==> config.mk <==
export PLATFORM = ihp-sg13g2
export DESIGN_NAME = tmcu_gpio_irq
export DESIGN_NICKNAME = d
export VERILOG_FILES = /design/src/rtl/tmcu_gpio_pkg.sv /design/src/rtl/tmcu_gpio_debounce.sv /design/src/rtl/tmcu_gpio_irq.sv
export SDC_FILE = /design/constraint.sdc
export NUM_CORES = 1
export LEC_CHECK = 0
export BUFFER_PORTS_ARGS = -buffer_cell sg13g2_buf_2
export CAP_MARGIN = 5
export CELL_PAD_IN_SITES_DETAIL_PLACEMENT = 1
export CELL_PAD_IN_SITES_GLOBAL_PLACEMENT = 2
export CORE_UTILIZATION = 35
export CTS_BUF_LIST = sg13g2_buf_4
export DETAILED_ROUTE_END_ITERATION = 6
export PLACE_DENSITY_LB_ADDON = 0.15
export REMOVE_ABC_BUFFERS = 1
export SLEW_MARGIN = 20
export SYNTH_ARGS = -nofsm -noshare
export SYNTH_HDL_FRONTEND = slang
export SYNTH_SLANG_ARGS = --single-unit
==> constraint.sdc <==
create_clock -name clk -period 1.2 [get_ports clk]
set_input_delay 0.24 -clock clk [delete_from_list [all_inputs] [get_ports clk]]
set_output_delay 0.24 -clock clk [all_outputs]
set_load 0.01 [all_outputs]
==> src/rtl/tmcu_gpio_pkg.sv <==
// Shared constants and edge-mode encoding for the GPIO input/interrupt block.
// Optional debounce is enabled by defining TMCU_GPIO_DEBOUNCE_EN.
package tmcu_gpio_pkg;

  localparam int TMCU_GPIO_WIDTH           = 32;
  localparam int TMCU_GPIO_SYNC_STAGES     = 2;
  localparam int TMCU_GPIO_DEBOUNCE_CYCLES = 16;

  // Register-side edge selection; bit 0 maps to irq_rise, bit 1 to irq_fall.
  typedef enum logic [1:0] {
    EDGE_NONE = 2'b00,
    EDGE_RISE = 2'b01,
    EDGE_FALL = 2'b10,
    EDGE_BOTH = 2'b11
  } edge_mode_e;

  function automatic logic edge_mode_rise(edge_mode_e mode);
    return mode[0];
  endfunction

  function automatic logic edge_mode_fall(edge_mode_e mode);
    return mode[1];
  endfunction

endpackage

==> src/rtl/tmcu_gpio_debounce.sv <==
// One GPIO pin: synchroniser chain plus, when TMCU_GPIO_DEBOUNCE_EN is
// defined, a consecutive-cycle debounce counter and stable-level flop.
module tmcu_gpio_debounce
  import tmcu_gpio_pkg::*;
#(
  parameter int SYNC_STAGES     = TMCU_GPIO_SYNC_STAGES,
  parameter int DEBOUNCE_CYCLES = TMCU_GPIO_DEBOUNCE_CYCLES
) (
  input  logic clk,
  input  logic rst_n,
  input  logic pin_i,
  output logic level_o
);

  logic [SYNC_STAGES-1:0] sync_q;
  logic [SYNC_STAGES-1:0] sync_d;
  logic                   s;

  always_comb begin
    sync_d = {sync_q[SYNC_STAGES-2:0], pin_i};
  end

  always_ff @(posedge clk or negedge rst_n) begin
    if (!rst_n) begin
      sync_q <= '0;
    end else begin
      sync_q <= sync_d;
    end
  end

  assign s = sync_q[SYNC_STAGES-1];

`ifdef TMCU_GPIO_DEBOUNCE_EN
  localparam int               CNT_W   = $clog2(DEBOUNCE_CYCLES) + 1;
  localparam logic [CNT_W-1:0] CNT_MAX = CNT_W'(DEBOUNCE_CYCLES - 1);

  logic [CNT_W-1:0] cnt_q;
  logic [CNT_W-1:0] cnt_d;
  logic             st_q;
  logic             st_d;

  // Any cycle where the synchronised level matches the stable one restarts
  // the count, so only an uninterrupted run of DEBOUNCE_CYCLES is accepted.
  always_comb begin
    cnt_d = '0;
    st_d  = st_q;
    if (s != st_q) begin
      if (cnt_q == CNT_MAX) begin
        st_d = s;
      end else begin
        cnt_d = cnt_q + 1'b1;
      end
    end
  end

  always_ff @(posedge clk or negedge rst_n) begin
    if (!rst_n) begin
      cnt_q <= '0;
      st_q  <= 1'b0;
    end else begin
      cnt_q <= cnt_d;
      st_q  <= st_d;
    end
  end

  assign level_o = st_q;
`else
  logic [31:0] debounce_cfg_unused;
  assign debounce_cfg_unused = DEBOUNCE_CYCLES;

  assign level_o = s;
`endif

endmodule

==> src/rtl/tmcu_gpio_irq.sv <==
// GPIO input view: per-pin sync/debounce, edge detect and sticky W1C status
// driving a single level interrupt. Debounce is built when TMCU_GPIO_DEBOUNCE_EN is defined.
module tmcu_gpio_irq
  import tmcu_gpio_pkg::*;
#(
  parameter int WIDTH           = TMCU_GPIO_WIDTH,
  parameter int SYNC_STAGES     = TMCU_GPIO_SYNC_STAGES,
  parameter int DEBOUNCE_CYCLES = TMCU_GPIO_DEBOUNCE_CYCLES
) (
  input  logic             clk,
  input  logic             rst_n,
  input  logic [WIDTH-1:0] gpio_read,
  input  logic [WIDTH-1:0] irq_en,
  input  logic [WIDTH-1:0] irq_rise,
  input  logic [WIDTH-1:0] irq_fall,
  input  logic [WIDTH-1:0] irq_clr,
  output logic [WIDTH-1:0] gpio_sync,
  output logic [WIDTH-1:0] irq_status,
  output logic             irq_o
);

  logic [WIDTH-1:0] st;
  logic [WIDTH-1:0] prv_q;
  logic [WIDTH-1:0] prv_d;
  logic [WIDTH-1:0] rise;
  logic [WIDTH-1:0] fall;
  logic [WIDTH-1:0] set;
  logic [WIDTH-1:0] irq_status_q;
  logic [WIDTH-1:0] irq_status_d;

  for (genvar i = 0; i < WIDTH; i++) begin : g_pin
    tmcu_gpio_debounce #(
      .SYNC_STAGES     (SYNC_STAGES),
      .DEBOUNCE_CYCLES (DEBOUNCE_CYCLES)
    ) u_pin (
      .clk     (clk),
      .rst_n   (rst_n),
      .pin_i   (gpio_read[i]),
      .level_o (st[i])
    );
  end

  // A new edge in the same cycle as its clear strobe keeps the bit pending.
  always_comb begin
    prv_d        = st;
    rise         = st & ~prv_q;
    fall         = ~st & prv_q;
    set          = irq_en & ((rise & irq_rise) | (fall & irq_fall));
    irq_status_d = set | (irq_status_q & ~irq_clr);
  end

  always_ff @(posedge clk or negedge rst_n) begin
    if (!rst_n) begin
      prv_q        <= '0;
      irq_status_q <= '0;
    end else begin
      prv_q        <= prv_d;
      irq_status_q <= irq_status_d;
    end
  end

  assign gpio_sync  = st;
  assign irq_status = irq_status_q;
  assign irq_o      = |irq_status_q;

endmodule

==> results of run 1 <==
kinds of logic after synthesis:
kind of cell    synth area share [%]
simple gates                    13.5
buf+inv                         2.79
flops                           75.3
compound gates                  8.37
worst paths after layout:
path | cells past startpoint | to | start
min in group asynchronous | 2 | irq_status[27] | rst_n
min reg2reg | 0 | g_pin[15].u_pin.sync_q[1] | g_pin[15].u_pin.sync_q[0]
max reg2reg | 3 | irq_status[25] | g_pin[25].u_pin.sync_q[1]
max in group asynchronous | 3 | g_pin[4].u_pin.sync_q[1] | rst_n
max | 4 | irq_o | irq_status[26]
min | 2 | irq_status[13] | irq_en[13]
power groups by stage:
| stage | Clock (W) | Sequential (W) | Combinational, W |
|---|---|---|---|
| 6_report | 0.00253 | 0.00603 | 0.000664 |
| 3_3_place_gp | 0 | 0.00607 | 0.000604 |
| 2_1_floorplan | 0 | 0.00609 | 0.000161 |
| 5_1_grt | 0.00280 | 0.00605 | 0.000726 |
| 3_5_place_dp | 0 | 0.00608 | 0.000601 |
| 4_1_cts | 0.00259 | 0.00603 | 0.000672 |
layout make-up:
| cell class | count | area (um^2) | area share [%] |
|---|---|---|---|
| clock buffer | 49 | 711 | 6.14 |
| multi-input combinational | 171 | 1820 | 15.7 |
| sequential | 128 | 6280 | 54.2 |
| timing repair buffer | 285 | 2780 | 24.0 |
flip-flops by register name, summed over array words and instances (netlist names):
signal,flops
g_pin.u_pin.sync_q,64
irq_status,32
prv_q,32
timing repair:
item | CTS | global route
setup buffers | 1 | 3
gates resized for setup | 1 | 4
pin swaps | 3 | 4
endpoints found under the hold margin | 32 | 0
setup endpoints to repair | 1 | 1
hold buffers | 32 | 0
placed cells by master (no fill, tap or decap), types with 5 or more instances in the layout:
cell / instances
nand3b_1: 32
dfrbpq_1: 123
buf_4: 49
dfrbpq_2: 5
buf_2: 233
nor2b_1: 32
o21ai_1: 32
nor4_2: 7
a21o_1: 32
dlygate4sd3_1: 32
nand2_1: 32
buf_1: 20
metal layers:
metal	vias to the layer above	wire [um]	share of wire [%]	GRT usage, %
Metal5	-	0	0	0
Metal4	0	122	0.62	0
Metal3	18	8170	42	11.2
Metal2	1490	11400	58	19.2
Metal1	1826	-	-	-
per-stage QoR:
step | instances | cell area (um^2) | utilization, %
CTS | 630 | 11600 | 49.8
global placement | 548 | 10300 | 44.4
finish | 633 | 11600 | 49.9
detailed placement | 548 | 10300 | 44.4
floorplan | 299 | 8090 | -
global route | 633 | 11600 | 49.9
==> reports/qor.yml, run 1 <==
floorplan:
  die_w_um: 189
  initial_core_util_pct: 35.8
  core_mm2: 0.0232
  pin_count: 227
  row_count: 40
  die-area_mm2: 0.0358
  num_tap_cells: 0
  die_y_um: 189
detailed_routing:
  drt-initial-drc-count: 152
  drtAntennaViolNets: 0
  viasPerCell: 5.27
  drt-total-wl_um: 19700
  vias: 3334
  drt_pass1_iterations: 4
  routedWlPerCell_um: 31.0
  drc: 0
synthesis:
  ys_warn_count: 1
  syn_inst: 331
  synthesis.area_mm2: 0.00832
  yosys-top-cells-area: "dfrbpq_1 75%, a21o_1 4.9%, nand3b_1 4.9%"
  ys_types: 11
  yosysMostFrequentCell: "dfrbpq_1"
  yosysTopAreaCell: "dfrbpq_1"
  yosys_most_used_dff: "dfrbpq_1"
  yosys.area.top_type_share_pct: 75.3
  yosys_register_bits: 128
  yosysSeqAreaShare_pct: 75.3
  postSynthAreaPerCell_um2: 25.1
pwr:
  p_comb_share_pct: 7.2
  power.density_mw_per_mm2: 796
  vdd.ir_drop.worst_uv: 16200
  p_int_w: 0.00782
  p_leak_nw: 760
  power.total_w: 0.00923
  power_switching_w: 0.00141
  p_clk_share_pct: 27.4
  seqPwrFrac_pct: 65.4
  switching_share_pct: 15.3
cells_and_area:
  antenna_cells: 0
  nNetsFinal: 797
  area_growth_pct: 39.3
  n_fill_cell: 1478
  drive_above_1_share_pct: 46.4
cts:
  tritoncts: "built"
  cts_buffer_depth: 3
  cts_num_sinks: 128
  clk_pin_slew_ns: 0.04
  clkLatencyLatePin_ns: 0.37
  htreeDepth: 5
  cts_inserted_buffers: 49
  clockRootBuffer: "buf_4"
timing:
  post-route-min-period_ns: 1.42
  period_share_pct: 118
  clock_skew_ns: 0.00779
  fin_ws_ns: -0.220
  fin_worst_hold_slack_ns: 0.0508
  worst_pin_slew_ns: 0.228
  final-setup-viol-count: 1
  fmax_ghz: 0.704
  rsz0062_at_grt: "true"
  drv_fanout: 1
  maxSlewHeadroom_pct: 90.9
  finalHoldViolCount: 0
  finalMaxSlewViolations: 0
  fin_setup_tns_ns: -0.220
worst_setup_path:
  critPathMaxFanout: 2
  crit_path_start_kind: "register"
  path_cells: "nor4_2 > nand4_1 > or2_1 > buf_2"
  path_buf_inv: 1
  crit_arrival_ns: 1.18
  end_kind: "primary output"
  slowest_stage: "nand4_1"
  crit_required_ns: 0.96
  crit_type: "register to primary output"
  crit_family: "simple AND/OR/NAND/NOR gates"
  critPathMaxStageDelay_ns: 0.20
  r2r_setup_slack_ns: 0.56
place:
  gp_congestion: 0.555
  io_buffers: 226
  post-dp-hpwl_um: 15800
  place_ws_ns: 0.103
hold_path:
  hold_path.class: "input port to register"
global_routing:
  grt-ovfl-total: 0
  grt_max_degree: 17
  grt_pass1_wl_um: 28700
  grt_pass1_vias: 3802
  antenna_found_initial: 0
  grt_usage_pct: 7.37
run_status:
  status: "finished with violations"
  violations: "max-fanout violations, negative setup slack"
flow_run:
  maxCapViolations: 0
Power figures use the tool's default switching activity.
==> run 2, diff against run 1 <==
--- a/config.mk
+++ b/config.mk
@@ -9,7 +9,7 @@
 export CAP_MARGIN = 5
 export CELL_PAD_IN_SITES_DETAIL_PLACEMENT = 1
 export CELL_PAD_IN_SITES_GLOBAL_PLACEMENT = 2
-export CORE_UTILIZATION = 35
+export CORE_UTILIZATION = 29
 export CTS_BUF_LIST = sg13g2_buf_4
 export DETAILED_ROUTE_END_ITERATION = 6
 export PLACE_DENSITY_LB_ADDON = 0.15
==> constraint.sdc (replaced) <==
create_clock -name clk -period 1.3 [get_ports clk]
set_input_delay 0.26 -clock clk [delete_from_list [all_inputs] [get_ports clk]]
set_output_delay 0.26 -clock clk [all_outputs]
set_load 0.01 [all_outputs]
==> run 2 against run 1 <==
- hold slack better by 0.0069 ns
- first-iteration DRC count shrank 26%
- the run still ends with max-fanout violations, negative setup slack unresolved
- sequential cell count did not move
- largest cell class unchanged
- non-clock buffer count fell by 1
- global-route usage shrank 0.86 points
- largest power group unchanged
- final cell count is 0.16% lower
- via count is 1.4% higher
- register-to-register slack better by 0.10 ns
==> reports/qor.yml, run 2 (synthesis gave the netlist of run 1 again) <==
run_status:
  status: "finished with violations"
  violations: "max-fanout violations, negative setup slack"
pwr:
  vdd.ir_drop.worst_uv: 4970  # -69%
  switching_share_pct: 15.4  # +0.11 points
  p_leak_nw: 1070  # +40%
  p_comb_share_pct: 7.3  # about the same
  seqPwrFrac_pct: 65.2  # -0.2 points
  p_clk_share_pct: 27.5  # about the same
  power_switching_w: 0.00131  # -6.8%
  power.density_mw_per_mm2: 734  # -7.8%
  p_int_w: 0.00722  # -7.6%
global_routing:
  grt_pass1_wl_um: 29400  # +2.2%
  antenna_found_initial: 0  # unchanged
  grt-ovfl-total: 0  # unchanged
  grt_pass1_vias: 3867  # +1.7%
  grt_usage_pct: 6.51  # -0.86 points
  grt_max_degree: 17  # unchanged
timing:
  fin_worst_hold_slack_ns: 0.0577  # +0.00688 ns
  rsz0062_at_grt: "true"
  clock_skew_ns: 0.00760  # -0.000187 ns
  period_share_pct: 113
  worst_pin_slew_ns: 0.240  # +0.0117 ns
  drv_fanout: 1  # unchanged
  fmax_ghz: 0.683
  maxSlewHeadroom_pct: 90.4  # -0.47 points
  finalHoldViolCount: 0  # unchanged
  post-route-min-period_ns: 1.46
  fin_ws_ns: -0.164  # +0.0560 ns
  finalMaxSlewViolations: 0  # unchanged
  final-setup-viol-count: 1  # unchanged
cts:
  clk_pin_slew_ns: 0.04  # about the same
  clockRootBuffer: "buf_4"
  htreeDepth: 5  # unchanged
  clkLatencyLatePin_ns: 0.39  # +0.02 ns
  tritoncts: "built"
  cts_buffer_depth: 3  # unchanged
  cts_inserted_buffers: 49  # unchanged
  cts_num_sinks: 128  # unchanged
worst_setup_path:
  reg2reg_from: "g_pin[5].u_pin.sync_q[1]"
  critPathCapture: "irq_o"
  crit_path_start_kind: "register"
  r2r_end: "irq_status[5]"
  slowest_stage: "nand4_1"
  cp.depth: 4  # unchanged
  end_kind: "primary output"
  crit_family: "simple AND/OR/NAND/NOR gates"
  r2r_cells: 3  # unchanged
  path_cells: "nor4_2 > nand4_1 > or2_1 > buf_2"
  critPathMaxStageDelay_ns: 0.21  # about the same
  crit_required_ns: 1.04  # +0.08 ns
  r2r_setup_slack_ns: 0.66  # +0.10 ns
  startpoint: "irq_status[1]"
  critPathMaxFanout: 3  # +1
  path_buf_inv: 1  # unchanged
  crit_arrival_ns: 1.20  # +0.02 ns
  crit_type: "register to primary output"
cells_and_area:
  final_common_cell: "buf_2"
  nNetsFinal: 796  # -0.13%
  n_fill_cell: 1846  # +25%
  antenna_cells: 0  # unchanged
  top_register: "g_pin.u_pin.sync_q"
  post-route-util_pct: 41.4  # -8.5 points
  drive_above_1_share_pct: 47.3  # +0.86 points
  largest_register_ffs: 64  # unchanged
  most-common-layout-cells: "234 x buf_2, 121 x dfrbpq_1, 50 x buf_4, 34 x dlygate4sd3_1"
  area_growth_pct: 39.8
detailed_routing:
  drt-total-wl_um: 20100  # +2.2%
  vias: 3380  # +1.4%
  drtAntennaViolNets: 0  # unchanged
  drc: 0  # unchanged
  viasPerCell: 5.35  # +1.5%
  routedWlPerCell_um: 31.8  # +2.4%
  drt-initial-drc-count: 112  # -26%
  drt_pass1_iterations: 4  # unchanged
floorplan:
  die_y_um: 204  # +8.0%
  core_mm2: 0.0281  # +21%
  row_count: 44  # +10%
  num_tap_cells: 0  # unchanged
  die_w_um: 204  # +8.0%
  initial_core_util_pct: 29.6  # -6.2 points
  pin_count: 227  # unchanged
  die-area_mm2: 0.0418  # +17%
place:
  post-dp-hpwl_um: 16200  # +2.7%
  io_buffers: 226  # unchanged
  place_ws_ns: 0.156  # +0.0529 ns
  gp_congestion: 0.542  # -2.4%
flow_run:
  maxCapViolations: 0  # unchanged
hold_path:
  hold_path.class: "input port to register"
[run 2: cell count changes in the layout (fill, tap and decap cells not counted), sizes merged]
cell         previous run  this run
dlygate4sd3            32        34
buf                   302       299
[run 2: repair_timing]
| action | 4_1_cts | 5_1_grt |
|---|---|---|
| setup endpoints to repair | 1 | 1 |
| pin swaps | 4 | 5 |
| resized for setup | 2 | 5 |
| hold buffers | 32 | 2 |
| hold endpoints to repair | 32 | 2 |
| setup buffers | 2 | 1 |
[run 2: cell type report]
| cell class | count | area (um^2) | share of cell area (%) |
|---|---|---|---|
| flip-flops and latches | 128 | 6280 | 54.0 |
| repair buffers | 284 | 2820 | 24.2 |
| multi-input cells | 171 | 1820 | 15.6 |
| clock buffers | 49 | 711 | 6.11 |
[run 2: routing by layer]
metal	track usage, %	vias up	wire, um
Metal1	-	1820	-
Metal2	16.6	1552	11200
Metal3	10.1	8	8770
Metal4	0	0	80
Metal5	0	-	0
[run 2: worst min-delay path by stage]
stage                                    startpoint                         to  slack [ns]  cells past startpoint
final                                   irq_clr[11]             irq_status[11]        0.06                      3
after global routing                    irq_clr[18]             irq_status[18]      0.0004                      3
after CTS                               irq_clr[11]             irq_status[11]        0.03                      3
after detailed placement  g_pin[30].u_pin.sync_q[0]  g_pin[30].u_pin.sync_q[1]        0.18                      0
after global placement    g_pin[12].u_pin.sync_q[0]  g_pin[12].u_pin.sync_q[1]        0.18                      0
after floorplan            g_pin[0].u_pin.sync_q[0]   g_pin[0].u_pin.sync_q[1]        0.18                      0
[run 2: worst min-delay path, cell delays in order]
cell,delay (ns)
buf_2,0.05
nor2b_1,0.03
a21o_1,0.07
[run 2: stage by stage]
step,total power (W),instance area [um^2],instances,setup TNS (ns)
after floorplan,0.00577,8090,299,0
after global placement,0.00617,10300,546,0
after detailed placement,0.00618,10300,546,0
after CTS,0.00861,11600,629,-0.248
after global routing,0.00888,11600,632,-0.337
final,0.00854,11600,632,-0.164
[run 2: power by group through the flow]
stage / Combinational, W / Clock [W] / Sequential [W]
floorplan: 0.000149 / 0 / 0.00562
global placement: 0.000567 / 0 / 0.00560
detailed placement: 0.000564 / 0 / 0.00561
CTS: 0.000630 / 0.00242 / 0.00557
global route: 0.000677 / 0.00262 / 0.00559
finish: 0.000619 / 0.00235 / 0.00557
